<file path="config.mk">
export PLATFORM = ihp-sg13g2
export DESIGN_NAME = i2c_master_ctrl
export DESIGN_NICKNAME = d
export VERILOG_FILES = /design/src/rtl/i2c_master_ctrl.sv
export SDC_FILE = /design/constraint.sdc
export NUM_CORES = 1
export LEC_CHECK = 0
export ABC_AREA = 1
export BUFFER_PORTS_ARGS = -buffer_cell sg13g2_buf_4
export CELL_PAD_IN_SITES_DETAIL_PLACEMENT = 1
export CELL_PAD_IN_SITES_GLOBAL_PLACEMENT = 1
export CORE_MARGIN = 20
export CORE_UTILIZATION = 30
export DETAILED_ROUTE_END_ITERATION = 16
export HOLD_SLACK_MARGIN = 0.15
export PLACE_DENSITY_LB_ADDON = 0.1
export REMOVE_ABC_BUFFERS = 1
export SLEW_MARGIN = 20
export SYNTH_ARGS = -nofsm -noshare
export SYNTH_HDL_FRONTEND = slang
export SYNTH_SLANG_ARGS = --single-unit
</file>
<file path="constraint.sdc">
create_clock -name clk -period 1.7 [get_ports clk]
set_clock_uncertainty 0.05 [all_clocks]
set_input_delay 0.085 -clock clk [delete_from_list [all_inputs] [get_ports clk]]
set_output_delay 0.085 -clock clk [all_outputs]
set_load 0.02 [all_outputs]
</file>
<file path="src/rtl/i2c_master_ctrl.sv">
// i2c_master_ctrl
// Single-byte I2C master sequencer. Each accepted command runs
// START, the address byte with the R/W bit, the slave ACK slot, then either
// one written byte plus its ACK slot or one read byte plus a master NACK,
// and finally STOP. A slave NACK on the address or write byte goes straight
// to STOP. Each bit slot is four quarter periods of SCL (P0..P3), and each
// quarter period lasts CLK_DIV clk cycles.
//
// Ports
//   clk, rst_n          system clock (rising edge), async active-low reset
//   cmd_valid/cmd_ready command handshake; ready only while idle
//   cmd_addr, cmd_rw    7-bit slave address, 1 = read, 0 = write
//   cmd_wdata           byte to write
//   rdata               last successfully read byte
//   done, ack_err       end-of-transaction pulse and slave-NACK flag
//   busy                inverse of cmd_ready
//   inbar_out           1 = master drives SDA
//   iSCL, oSDA          SCL level and SDA drive value to the bus interface
//   iSDA                sampled SDA from the bus interface
module i2c_master_ctrl #(
    parameter int CLK_DIV = 4
) (
    input  logic       clk,
    input  logic       rst_n,
    input  logic       cmd_valid,
    output logic       cmd_ready,
    input  logic [6:0] cmd_addr,
    input  logic       cmd_rw,
    input  logic [7:0] cmd_wdata,
    output logic [7:0] rdata,
    output logic       done,
    output logic       ack_err,
    output logic       busy,
    output logic       inbar_out,
    output logic       iSCL,
    output logic       oSDA,
    input  logic       iSDA
);

    typedef enum logic [3:0] {
        IDLE, START, ADDR, ADDR_ACK, WDATA, WDATA_ACK, RDATA, RNACK, STOP
    } state_t;

    localparam logic [7:0] DIV_LAST = 8'(CLK_DIV - 1);

    state_t     state, state_nxt;
    logic [7:0] div_cnt;
    logic [1:0] quarter;
    logic [2:0] bit_cnt;
    logic [7:0] addr_byte;
    logic [7:0] wdata_reg;
    logic [7:0] rx_shift;
    logic       tick;
    logic       q_end;
    logic       sample;
    logic       accept;
    logic       last_bit;
    logic       bit_scl;

    assign cmd_ready = (state == IDLE);
    assign busy      = ~cmd_ready;
    assign accept    = cmd_valid & cmd_ready;
    assign tick      = (state != IDLE) && (div_cnt == DIV_LAST);
    assign q_end     = tick && (quarter == 2'd3);
    // SDA is sampled on the tick that closes P2, while SCL is still high.
    assign sample    = tick && (quarter == 2'd2);
    assign last_bit  = (bit_cnt == 3'd0);
    assign bit_scl   = (quarter == 2'd1) || (quarter == 2'd2);

    always_ff @(posedge clk or negedge rst_n) begin
        if (!rst_n) state <= IDLE;
        else        state <= state_nxt;
    end

    always_comb begin
        state_nxt = state;
        iSCL      = 1'b1;
        oSDA      = 1'b1;
        inbar_out = 1'b0;
        case (state)
            IDLE: begin
                if (accept) state_nxt = START;
            end
            START: begin
                // SDA falls while SCL is high, then SCL falls.
                oSDA      = (quarter < 2'd2);
                iSCL      = (quarter != 2'd3);
                inbar_out = 1'b1;
                if (q_end) state_nxt = ADDR;
            end
            ADDR: begin
                iSCL      = bit_scl;
                oSDA      = addr_byte[bit_cnt];
                inbar_out = 1'b1;
                if (q_end && last_bit) state_nxt = ADDR_ACK;
            end
            ADDR_ACK: begin
                iSCL = bit_scl;
                // ack_err was already updated by the P2 sample of this slot.
                if (q_end) state_nxt = ack_err ? STOP : (addr_byte[0] ? RDATA : WDATA);
            end
            WDATA: begin
                iSCL      = bit_scl;
                oSDA      = wdata_reg[bit_cnt];
                inbar_out = 1'b1;
                if (q_end && last_bit) state_nxt = WDATA_ACK;
            end
            WDATA_ACK: begin
                iSCL = bit_scl;
                if (q_end) state_nxt = STOP;
            end
            RDATA: begin
                iSCL = bit_scl;
                if (q_end && last_bit) state_nxt = RNACK;
            end
            RNACK: begin
                iSCL      = bit_scl;
                inbar_out = 1'b1;
                if (q_end) state_nxt = STOP;
            end
            STOP: begin
                // SCL rises first, then SDA rises while SCL is high.
                oSDA      = quarter[1];
                iSCL      = (quarter != 2'd0);
                inbar_out = 1'b1;
                if (q_end) state_nxt = IDLE;
            end
            default: state_nxt = IDLE;
        endcase
    end

    always_ff @(posedge clk or negedge rst_n) begin
        if (!rst_n) begin
            div_cnt <= 8'd0;
            quarter <= 2'd0;
            bit_cnt <= 3'd7;
            done    <= 1'b0;
            ack_err <= 1'b0;
            rdata   <= 8'h00;
        end else begin
            if (state == IDLE || tick) div_cnt <= 8'd0;
            else                       div_cnt <= div_cnt + 8'd1;

            if (state == IDLE) quarter <= 2'd0;
            else if (tick)     quarter <= quarter + 2'd1;

            // Every state is entered at bit 7; only multi-bit states count down.
            if (state_nxt != state) bit_cnt <= 3'd7;
            else if (q_end)         bit_cnt <= bit_cnt - 3'd1;

            done <= (state == STOP) && q_end;

            if (accept)
                ack_err <= 1'b0;
            else if (sample && iSDA && (state == ADDR_ACK || state == WDATA_ACK))
                ack_err <= 1'b1;

            if (state == RDATA && q_end && last_bit) rdata <= rx_shift;
        end
    end

    // Command payload and receive shifter carry no reset: they are always
    // written before they are used.
    always_ff @(posedge clk) begin
        if (accept) begin
            addr_byte <= {cmd_addr, cmd_rw};
            wdata_reg <= cmd_wdata;
        end
        if (state == RDATA && sample) rx_shift <= {rx_shift[6:0], iSDA};
    end

endmodule
</file>
<file path="ihp-sg13g2_excerpts/config.mk">
# From ihp-sg13g2/config.mk (excerpt)
# A value set with ?= is a default, which the design's own settings replace.
export DONT_USE_CELLS += \
sg13g2_lgcp_1 \
sg13g2_sighold \
sg13g2_slgcp_1 \
sg13g2_dfrbp_2
export CORE_MARGIN ?= 17.5
export PLACE_DENSITY ?= 0.65
export MIN_ROUTING_LAYER    ?= Metal2
export MAX_ROUTING_LAYER    ?= Metal5
</file>
<file path="ihp-sg13g2_excerpts/tech.lef">
# From ihp-sg13g2/lef/sg13g2_tech.lef (excerpt)
LAYER Metal2
  TYPE ROUTING ;
  DIRECTION VERTICAL ;
  PITCH 0.48 ;
  WIDTH 0.20 ;
END Metal2
LAYER Metal3
  TYPE ROUTING ;
  DIRECTION HORIZONTAL ;
  PITCH 0.42 ;
  WIDTH 0.20 ;
END Metal3
LAYER Metal4
  TYPE ROUTING ;
  DIRECTION VERTICAL ;
  PITCH 0.48 ;
  WIDTH 0.20 ;
END Metal4
LAYER Metal5
  TYPE ROUTING ;
  DIRECTION HORIZONTAL ;
  PITCH 0.42 ;
  WIDTH 0.20 ;
END Metal5
# From ihp-sg13g2/lef/sg13g2_stdcell.lef (excerpt)
SITE CoreSite
  CLASS CORE ;
  SIZE 0.48 BY 3.78 ;
END CoreSite
</file>
<file path="ihp-sg13g2_excerpts/setRC.tcl">
# From ihp-sg13g2/setRC.tcl (excerpt)
# kohm/um and pF/um, for estimates until the routed wires are extracted.
set_layer_rc -layer Metal2 -resistance 2.53519E-03 -capacitance 1.69121E-04
set_layer_rc -layer Metal3 -resistance 1.54329E-03 -capacitance 1.82832E-04
set_layer_rc -layer Metal4 -resistance 6.31424E-04 -capacitance 1.66454E-04
set_layer_rc -layer Metal5 -resistance 6.84051E-04 -capacitance 8.57431E-05
set_wire_rc -signal -resistance 2.07259E-03 -capacitance 1.73072E-04
set_wire_rc -clock -resistance 2.48603E-03 -capacitance 1.44812E-04
</file>
<file path="ihp-sg13g2_excerpts/cells.lib">
/* Excerpt of the cell library that the flow read, with its values unchanged. Cells: for some kinds
   of gate, the type with the most instances after synthesis of run 1. Some cells of the worst setup
   path after layout of run 1 are included. Some of that path's arcs have their delay table, with
   only the index points near the path's slews and loads. Of an arc's conditions, only those that
   set its delay on the path are kept. Further tables are examples, with their first few index
   points only. Everything else is left out. */
/* ihp-sg13g2/lib/sg13g2_stdcell_typ_1p20V_25C.lib */
library (sg13g2_stdcell_typ_1p20V_25C) {
  delay_model : table_lookup;
  capacitive_load_unit (1,pf);
  leakage_power_unit : "1pW";
  time_unit : "1ns";
  voltage_unit : "1V";
  input_threshold_pct_fall : 50;
  input_threshold_pct_rise : 50;
  nom_temperature : 25;
  nom_voltage : 1.2;
  output_threshold_pct_fall : 50;
  output_threshold_pct_rise : 50;
  slew_lower_threshold_pct_fall : 20;
  slew_lower_threshold_pct_rise : 20;
  slew_upper_threshold_pct_fall : 80;
  slew_upper_threshold_pct_rise : 80;
  operating_conditions (sg13g2_stdcell_typ_1p20V_25C) {
    process : 1;
    temperature : 25;
    voltage : 1.2;
  }
  power_lut_template (POWER_7x7ds1) {
    variable_1 : input_transition_time;
    variable_2 : total_output_net_capacitance;
  }
  lu_table_template (TIMING_DELAY_7x7ds1) {
    variable_1 : input_net_transition;
    variable_2 : total_output_net_capacitance;
  }
  power_lut_template (passive_POWER_7x1ds1) {
    variable_1 : input_transition_time;
  }
  cell (sg13g2_a21oi_1) {
    area : 9.072;
    pin (Y) {
      direction : "output";
      function : "!((A1*A2)+B1)";
      timing () {
        related_pin : "B1";
        timing_sense : negative_unate;
        timing_type : combinational;
        when : "(A1 * !A2)";
        cell_fall (TIMING_DELAY_7x7ds1) {
          index_1 ("0.0186, 0.0966, 0.174");
          index_2 ("0.001, 0.0234");
          values ( \
            "0.0222611, 0.0743531", \
            "0.0440485, 0.120523", \
            "0.0556424, 0.155019" \
          );
        }
      }
    }
    pin (A1) {
      direction : "input";
      capacitance : 0.00301392;
      rise_capacitance : 0.00298592;
      fall_capacitance : 0.00304192;
    }
    pin (A2) {
      direction : "input";
      capacitance : 0.00304949;
      rise_capacitance : 0.00309582;
      fall_capacitance : 0.00300316;
    }
    pin (B1) {
      direction : "input";
      capacitance : 0.00287829;
      rise_capacitance : 0.0029488;
      fall_capacitance : 0.00280779;
    }
  }
  cell (sg13g2_buf_4) {
    area : 14.5152;
    pin (X) {
      direction : "output";
      function : "A";
      timing () {
        related_pin : "A";
        timing_sense : positive_unate;
        timing_type : combinational;
        cell_rise (TIMING_DELAY_7x7ds1) {
          index_1 ("0.0186, 0.0966");
          index_2 ("0.001, 0.0936");
          values ( \
            "0.0708627, 0.146472", \
            "0.112562, 0.189354" \
          );
        }
      }
    }
    pin (A) {
      direction : "input";
      capacitance : 0.00370215;
      rise_capacitance : 0.0038592;
      fall_capacitance : 0.00354511;
    }
  }
  cell (sg13g2_dfrbpq_1) {
    area : 48.9888;
    cell_leakage_power : 510.516;
    pin (Q) {
      direction : "output";
      function : "IQ";
      timing () {
        related_pin : "CLK";
        timing_sense : non_unate;
        timing_type : rising_edge;
        cell_fall (TIMING_DELAY_7x7ds1) {
          index_1 ("0.0186, 0.0966");
          index_2 ("0.0234, 0.039");
          values ( \
            "0.209118, 0.243731", \
            "0.246853, 0.281603" \
          );
        }
      }
    }
    pin (CLK) {
      direction : "input";
      capacitance : 0.00276968;
      rise_capacitance : 0.00296935;
      fall_capacitance : 0.00253673;
      internal_power () {
        rise_power (passive_POWER_7x1ds1) {
          index_1 ("0.0186, 0.0966, 0.174");
          values ( \
            "0.0110468, 0.0106605, 0.0106869" \
          );
        }
      }
    }
    pin (D) {
      direction : "input";
      capacitance : 0.00141962;
      rise_capacitance : 0.00140953;
      fall_capacitance : 0.00142972;
    }
    pin (RESET_B) {
      direction : "input";
      capacitance : 0.00508666;
      rise_capacitance : 0.00509659;
      fall_capacitance : 0.00507838;
    }
    ff (IQ,IQN) {
      clear : "RESET_B'";
      clocked_on : "CLK";
      next_state : "D";
    }
  }
  cell (sg13g2_inv_1) {
    area : 5.4432;
    cell_leakage_power : 63.0032;
    pin (Y) {
      direction : "output";
      function : "!(A)";
      timing () {
        related_pin : "A";
        timing_sense : negative_unate;
        timing_type : combinational;
        cell_fall (TIMING_DELAY_7x7ds1) {
          index_1 ("0.0966, 0.174, 0.3294");
          index_2 ("0.001, 0.0234");
          values ( \
            "0.0396842, 0.11785", \
            "0.0504068, 0.151895", \
            "0.0639681, 0.20284" \
          );
        }
      }
    }
    pin (A) {
      direction : "input";
      capacitance : 0.00286745;
      rise_capacitance : 0.0029192;
      fall_capacitance : 0.00281571;
    }
  }
  cell (sg13g2_nand2_1) {
    area : 7.2576;
    cell_leakage_power : 81.2456;
    pin (Y) {
      direction : "output";
      function : "!(A*B)";
      internal_power () {
        related_pin : "B";
        rise_power (POWER_7x7ds1) {
          index_1 ("0.0186, 0.0966, 0.174");
          index_2 ("0.001, 0.0234");
          values ( \
            "0.00191815, 0.00206323", \
            "0.00176814, 0.00192937", \
            "0.00188254, 0.00186873" \
          );
        }
      }
    }
    pin (A) {
      direction : "input";
      capacitance : 0.00288593;
      rise_capacitance : 0.00292764;
      fall_capacitance : 0.00284422;
    }
    pin (B) {
      direction : "input";
      capacitance : 0.00297812;
      rise_capacitance : 0.00309603;
      fall_capacitance : 0.0028602;
    }
  }
  cell (sg13g2_nor3_1) {
    area : 9.072;
    pin (Y) {
      direction : "output";
      function : "!(A+B+C)";
      timing () {
        related_pin : "C";
        timing_sense : negative_unate;
        timing_type : combinational;
        cell_rise (TIMING_DELAY_7x7ds1) {
          index_1 ("0.0186, 0.0966");
          index_2 ("0.001, 0.0234");
          values ( \
            "0.05497, 0.255903", \
            "0.079928, 0.28532" \
          );
        }
      }
    }
    pin (A) {
      direction : "input";
      capacitance : 0.00301098;
      rise_capacitance : 0.00297013;
      fall_capacitance : 0.00305182;
    }
    pin (B) {
      direction : "input";
      capacitance : 0.00302226;
      rise_capacitance : 0.00301265;
      fall_capacitance : 0.00303188;
    }
    pin (C) {
      direction : "input";
      capacitance : 0.00289876;
      rise_capacitance : 0.00297618;
      fall_capacitance : 0.00282134;
    }
  }
  cell (sg13g2_o21ai_1) {
    area : 9.072;
    cell_leakage_power : 126.64;
    pin (Y) {
      direction : "output";
      function : "!((A1+A2)*B1)";
    }
    pin (A1) {
      direction : "input";
      capacitance : 0.00337155;
      rise_capacitance : 0.00346418;
      fall_capacitance : 0.00327892;
    }
    pin (A2) {
      direction : "input";
      capacitance : 0.0033406;
      rise_capacitance : 0.00352754;
      fall_capacitance : 0.00315366;
    }
    pin (B1) {
      direction : "input";
      capacitance : 0.00320963;
      rise_capacitance : 0.00329962;
      fall_capacitance : 0.00311964;
    }
  }
}
</file>
# == Use of the excerpt's cells after synthesis of run 1 ==
# synth_cells_by_type
cell,n,area_um2
dfrbpq_1,51,2498.4
nand2_1,44,319.3
inv_1,37,201.4
o21ai_1,26,235.9
nor3_1,16,145.2
a21oi_1,13,117.9
buf_4,4,58.1
other types (22),85,977.9
all cells,276,4554.1

# == Slew, load and delay along the final worst setup path of run 1 ==
# Loads are pin plus wire capacitance. Wire resistance can move a delay away from a plain table lookup.
# layout_launch
kind,register -> output
launch_clock_arrival_ns,0.2416
# layout_arcs
cell,arc,edge_in_out,wire_delay_in_ns,input_slew_ns,output_load_pF,arc_delay_ns
dfrbpq_1,CLK->Q,rise->fall,0.0000,0.0533,0.0271,0.2338
nor2_1,B->Y,fall->rise,0.0001,0.0887,0.0098,0.1124
inv_1,A->Y,rise->fall,0.0000,0.1047,0.0160,0.0947
nor3_1,C->Y,fall->rise,0.0002,0.0732,0.0140,0.1910
inv_1,A->Y,rise->fall,0.0001,0.2083,0.0154,0.1236
nor2_1,B->Y,fall->rise,0.0001,0.0940,0.0040,0.0771
a21oi_1,B1->Y,rise->fall,0.0000,0.0642,0.0092,0.0592
nand4_1,D->Y,fall->rise,0.0002,0.1012,0.0074,0.0910
buf_4,A->X,rise->rise,0.0001,0.0669,0.0247,0.1160
# layout_path_end
arrival_time_ns,1.3417
required_time_ns,1.5650
slack_ns,0.2233

==> run summary, run 1 <==
Net count, final: 389
Sequential fraction of the synthesis area: 0.5486
Gate Count Post-Synth: 276
Reg2reg start: state[3]
Setup CP Type: reg2out
Hold path endpoint: div_cnt[0]
RSZ-0062 raised after global routing: no
Top FF cell, synth: dfrbpq_1
# DRC: 0
HP Class: reg2reg
Setup-failing EPs final: 0
Post-CTS Setup Inserts: 0
Cell Area, Synth: 0.004554 mm²
Switch Pwr: 0.2942 mW
Top post-synthesis cells by area: dfrbpq_1 55%, nand2_1 7.0%, mux2_1 6.0%
Fin crit period: 1477 ps
Reg2reg path depth: 6
Largest net degree at the start of global routing: 9
Slew Limit Fails: 0
Switching Fraction: 0.1377
Total gr overflow: 0
Dpl ws: 350.0 ps
Worst-path clk slew: 50 ps
Mean Syn Cell Area: 16.50 µm²
Via Count: 1,969
Worst-Skew Late Latency: 240 ps
All-Layer GR Usage: 0.04526
Detailed Route WL: 8.390 mm
Critical Path RT: 1560 ps
Total die area: 0.02664 mm²
Share of cells above drive strength 1: 0.1613
CP Buf/Inv Count: 3
Cell with the most instances after synthesis: dfrbpq_1
Clock group share of total power: 0.223
Placer Congestion: 0.4896
Layout area overhead: 23.90%
CP cell instances: nor2_1 -> inv_1 -> nor3_1 -> inv_1 -> nor2_1 -> a21oi_1 -> nand4_1 -> buf_4
P_int: 1.842 mW
Status: completed
Initial core utilization: 0.3163
Port Buf Inserts: 34
Flop pwr share: 0.745
Worst Hold Depth: 1
Drt wl/cell: 22.55 µm
Cell variety after synth: 29
Critical path arrival: 1340 ps
Final hold vios: 0
Chip Height: 163.2 µm
Sequential Area: 0.002498 mm²
Diodes inserted: 0
Worst path max stage delay: 230 ps
Yosys warns: 1
H-tree Lvls: 3
Die Wd: 163.2 µm
Slew margin rel.: 0.8848
Post-DRT Antenna Nets: 0
Top cells by count, synth: 51 x dfrbpq_1, 44 x nand2_1, 37 x inv_1, 26 x o21ai_1, 24 x nor2_1
Multi-input logic area: 0.001693 mm²
R2R Path End: addr_byte[5]
CTS tree: done
Kind of cell adding the most delay to the critical path: simple AND/OR/NAND/NOR gates
Max IR drop VDD: 0.002558 V
Crit end category: output port
Highest clock rate: 677.2 MHz
Hold Crit Start: div_cnt[0]
CTS Buf Count: 9
PD cells: 378.6 mW/mm²
Worst path slowest cell: dfrbpq_1
CTS Buffer Depth: 2
Clk sinks: 51
Pre-antenna DRT Iters: 3
Core Rows: 31
Synth Register Bits: 51
Hold WS: 241.2 ps
Combinational Power Share: 0.032
FF-to-FF setup slack: 360 ps
Pins over their fanout limit: 0
Setup ws final: 223.3 ps
Synth top area share: 0.5486
First-pass GRT wire length: 13.47 mm
Vias/cell: 5.293
Vias in the first global route: 2,206
Tap Count: 0
Fillcell total: 1,005
Worst-margin pin slew: 288.8 ps
Total of max-cap violations: 0
Initial antenna violation count: 0
Root buffer cell: buf_4
Io pins: 35
Crit start category: flip-flop
Crit-path max FO: 6
Leakage Power: 548.8 nW
CORE AREA: 0.01440 mm²
Tcrit/Tclk final: 0.8687
Total Power: 2.136 mW
DR iter-0 viols: 46
Post-DP HPWL: 6.537 mm
TNS Setup: 0 ps
Synth area leader: dfrbpq_1
-- routing by layer --
| metal | global-route usage | wire length (µm) | up-vias |
|---|---|---|---|
| Metal1 | - | - | 1098 |
| Metal2 | 0.1125 | 4593 | 869 |
| Metal3 | 0.07306 | 3789 | 2 |
| Metal4 | 0 | 8 | 0 |
| Metal5 | 0 | 0 | - |
-- repair_timing --
item	4_1_cts	5_1_grt
hold buffers	19	0
resized for setup	0	0
hold endpoints to repair	22	0
setup endpoints to repair	0	0
-- per-stage QoR --
stage	cell area, µm²	std cells	utilization
3_3_place_gp	5175	339	0.3594
4_1_cts	5643	372	0.3919
3_5_place_dp	5175	339	0.3594
2_1_floorplan	4585	292	-
6_report	5643	372	0.3919
5_1_grt	5643	372	0.3919
-- layout by cell type, fill, tap and decap left out --
cell type,netlist,final
buf_1,0,12
nor2b_2,1,1
nor2_1,24,24
nand3_1,12,12
xnor2_1,2,2
tiehi,1,24
dlygate4sd3_1,0,19
nand2_1,44,44
o21ai_1,26,26
nor2b_1,1,1
a22oi_1,2,2
dfrbpq_1,51,51
nor4_1,1,1
inv_2,1,1
nor3_1,16,16
and2_1,1,1
nand2b_1,3,3
nand4_1,2,2
inv_4,1,1
a21o_1,1,1
a21oi_1,13,13
nor3_2,2,2
inv_1,37,42
nand3b_1,1,1
mux2_1,15,15
buf_2,1,1
nor2_2,5,5
buf_4,4,43
nand2_2,6,6
-- logic make-up after synthesis --
kind of cell,share of synthesized area
DFF,0.5486
other,0.001594
muxes,0.05976
xor gates and xnor gates,0.006375
buffers and inverters,0.07809
and+or+nand+nor,0.2203
AOI/OAI and AO/OA,0.08524
-- power by group through the flow --
stage | sequential, mW | clock, mW | combinational, mW
5_1_grt | 1.59 | 0.549 | 0.0744
3_5_place_dp | 1.62 | 0 | 0.0411
3_3_place_gp | 1.62 | 0 | 0.0409
4_1_cts | 1.59 | 0.506 | 0.0685
2_1_floorplan | 1.62 | 0 | 0.00558
6_report | 1.59 | 0.476 | 0.0684
-- cell type report --
type / instances / share of cell area
Sequential cell: 51 / 0.4428
Tie cell: 24 / 0.03087
Clock buffer: 9 / 0.02315
Inverter: 39 / 0.03891
Timing Repair Buffer: 66 / 0.1595
Multi-Input combinational cell: 178 / 0.3000
Clock inverter: 5 / 0.004823
-- worst max path at each step --
stage / start / endpoint / cells after the start
after floorplan: state[0] / bit_cnt[0] / 8
after global placement: state[2] / rdata[7] / 7
after detailed placement: state[3] / addr_byte[5] / 6
after CTS: bit_cnt[1] / oSDA / 8
after global routing: state[3] / oSDA / 8
final: state[3] / oSDA / 8
Note: power is estimated with default switching activity, not from simulation.
==> run 2: changes to the inputs <==
--- a/config.mk
+++ b/config.mk
@@ -5,8 +5,8 @@
 export SDC_FILE = /design/constraint.sdc
 export NUM_CORES = 1
 export LEC_CHECK = 0
-export ABC_AREA = 1
 export BUFFER_PORTS_ARGS = -buffer_cell sg13g2_buf_4
+export CAP_MARGIN = 15
 export CELL_PAD_IN_SITES_DETAIL_PLACEMENT = 1
 export CELL_PAD_IN_SITES_GLOBAL_PLACEMENT = 1
 export CORE_MARGIN = 20
==> run 2 against run 1 <==
Compared with the run above: non-clock buffer count up 6; synthesized cell count down 22%; flip-flop and latch count unchanged; area after synthesis down 2.4%; largest power group unchanged; largest cell class unchanged; clock power up 2%; cell area down 0.16%.
==> run summary, run 2 <==
Status: completed
Simple-Gate Fraction of Synth Area: 0.1551 (-0.06522)
Yosys warns: 1 (unchanged)
Fillcell total: 966 (-3.9%)
Drt wl/cell: 25.92 µm (+15%)
Synth top area share: 0.5621 (+0.01344)
Io pins: 35 (unchanged)
Initial antenna violation count: 0 (unchanged)
All-Layer GR Usage: 0.04453 (-0.0007312)
Setup CP Type: reg2reg
Pre-antenna DRT Iters: 4 (+1)
Net count, final: 330 (-15%)
# DRC: 0 (unchanged)
Commonest non-fill, non-tap cell in the layout: dfrbpq_1
Hold path endpoint: div_cnt[0]
Crit-path max FO: 8 (+2)
Total gr overflow: 0 (unchanged)
CTS Buffer Depth: 2 (unchanged)
Layout area overhead: 26.73%
Worst-margin pin slew: 283.7 ps (-5.055 ps)
Dpl ws: 212.9 ps (-137.1 ps)
CTS Buf Count: 9 (unchanged)
Initial core utilization: 0.3124 (-0.003900)
Most frequent cells in the layout: 51 x dfrbpq_1, 43 x buf_4, 34 x mux2_1, 24 x tiehi, 20 x dlygate4sd3_1
R2R Path End: state[2]
Crit start category: flip-flop
Gate Count Post-Synth: 216 (-22%)
Synth Register Bits: 51 (unchanged)
Largest family of logic cells by synthesized area: multiplexers
RSZ-0062 raised after global routing: no
Post-route insts no fill: 313 (-16%)
Share of cells above drive strength 1: 0.1565 (-0.004741)
Reg2reg path depth: 6 (unchanged)
Cell with the most instances after synthesis: dfrbpq_1
Worst-Skew Late Latency: 240 ps (about the same)
Hold WS: 265.5 ps (+24.31 ps)
Vias in the first global route: 2,032 (-7.9%)
Chip Height: 161.7 µm (-0.91%)
HP Class: reg2reg
Vias/cell: 5.636 (+6.5%)
Final hold vios: 0 (unchanged)
Clk sinks: 51 (unchanged)
H-tree Lvls: 3 (unchanged)
Critical Path RT: 1770 ps (+210 ps)
Diodes inserted: 0 (unchanged)
Setup-failing EPs final: 0 (unchanged)
Reg2reg start: div_cnt[4]
Die Wd: 161.7 µm (-0.91%)
Placed Cells: 279 (-18%)
Detailed Route WL: 8.114 mm (-3.3%)
Largest net degree at the start of global routing: 9 (unchanged)
Mux cell area share after synthesis: 0.1645 (+0.1047)
PD cells: 382.2 mW/mm² (+0.95%)
Top cells by count, synth: 51 x dfrbpq_1, 34 x mux2_1, 19 x nor2_1, 12 x buf_1, 12 x nand2_1
Post-DRT Antenna Nets: 0 (unchanged)
Root buffer cell: buf_4
Worst-path clk slew: 50 ps (about the same)
Max IR drop VDD: 0.007293 V (+190%)
Mean Syn Cell Area: 20.58 µm² (+25%)
Leakage Power: 546.3 nW (-0.45%)
TNS Setup: 0 ps (unchanged)
Total of max-cap violations: 0 (unchanged)
Slew margin rel.: 0.8868 (+0.002016)
XOR/XNOR share of the synthesized area: 0.03592 (+0.02954)
CTS resizes: 0 (unchanged)
Placer Congestion: 0.4983 (+1.8%)
Hold Crit Start: div_cnt[0]
Top FF cell, synth: dfrbpq_1
FF-to-FF setup slack: 180 ps (-180 ps)
Top post-synthesis cells by area: dfrbpq_1 56%, mux2_1 14%, nor2_1 3.1%
CTS tree: done
Cell variety after synth: 31 (+6.9%)
Compound-Gate Fraction of Synth Area: 0.05019 (-0.03506)
Pins over their fanout limit: 0 (unchanged)
Critical path arrival: 1590 ps (+250 ps)
Highest clock rate: 657.1 MHz (-3.0%)
Crit end category: flip-flop
Total die area: 0.02616 mm² (-1.8%)
First-pass GRT wire length: 13.19 mm (-2.1%)
Tcrit/Tclk final: 0.8952 (+0.02653)
Via Count: 1,764 (-10%)
Slew Limit Fails: 0 (unchanged)
Core Rows: 31 (unchanged)
Sequential fraction of the synthesis area: 0.5621 (+0.01344)
Synth area leader: dfrbpq_1
Fin crit period: 1522 ps (+45.10 ps)
Cell Area, Synth: 0.004445 mm² (-2.4%)
Port Buf Inserts: 34 (unchanged)
Post-DP HPWL: 6.063 mm (-7.2%)
Post-CTS Hold Buffers: 20 (+1)
CORE AREA: 0.01423 mm² (-1.2%)
Post-CTS Setup Inserts: 0 (unchanged)
Worst Hold Depth: 1 (unchanged)
DR iter-0 viols: 63 (+37%)
Setup ws final: 178.2 ps (-45.10 ps)
Tap Count: 0 (unchanged)
==> run 2: stage by stage <==
stage                 util  area (µm²)  total power [mW]
finish              0.3959        5634             2.153
floorplan                -        4525             1.632
CTS                 0.3959        5634             2.180
global placement    0.3619        5149             1.666
global route        0.3959        5634             2.221
detailed placement  0.3619        5149             1.666
==> run 2: kinds of logic after synthesis <==
group           Yosys count
buf+inv                  21
other cells               1
compound gates           23
xor+xnor                 11
simple gates             72
mux                      37
flops                    51
==> run 2: layer usage <==
metal | GRT usage | up-vias | wire, µm
Metal3 | 0.07228 | 4 | 3669
Metal4 | 0 | 0 | 31
Metal1 | - | 976 | -
Metal2 | 0.1102 | 784 | 4414
Metal5 | 0 | - | 0
==> run 2: area by class of cell <==
type                       count  area, µm²  share of cell area
clock buffer                   9      130.6             0.02319
clock inverter                 5      27.22            0.004831
inverter                       9      48.99            0.008696
multi-input combinational    143       1804              0.3201
sequential                    51       2498              0.4435
tie                           24      174.2             0.03092
timing repair buffer          72      950.7              0.1688
==> run 2: worst max path at each step <==
stage | to | startpoint | slack (ps)
5_1_grt | state[3] | div_cnt[4] | 60
2_1_floorplan | state[0] | state[3] | 210
6_report | state[2] | div_cnt[4] | 180
3_5_place_dp | state[2] | div_cnt[4] | 210
4_1_cts | oSDA | bit_cnt[2] | 150
3_3_place_gp | state[2] | div_cnt[4] | 240
==> run 2: power breakdown <==
part	internal (mW)	switching, mW
sequential	1.60	0
combinational	0.0447	0.0229
clock	0.204	0.279
total	1.85	0.302
==> run 2: critical path: stages, from the launching register on <==
cell and delay, ps:
dfrbpq_1 220, or4_1 230, nor4_2 130, buf_1 200
nand4_1 270, or4_1 230, a21oi_2 70
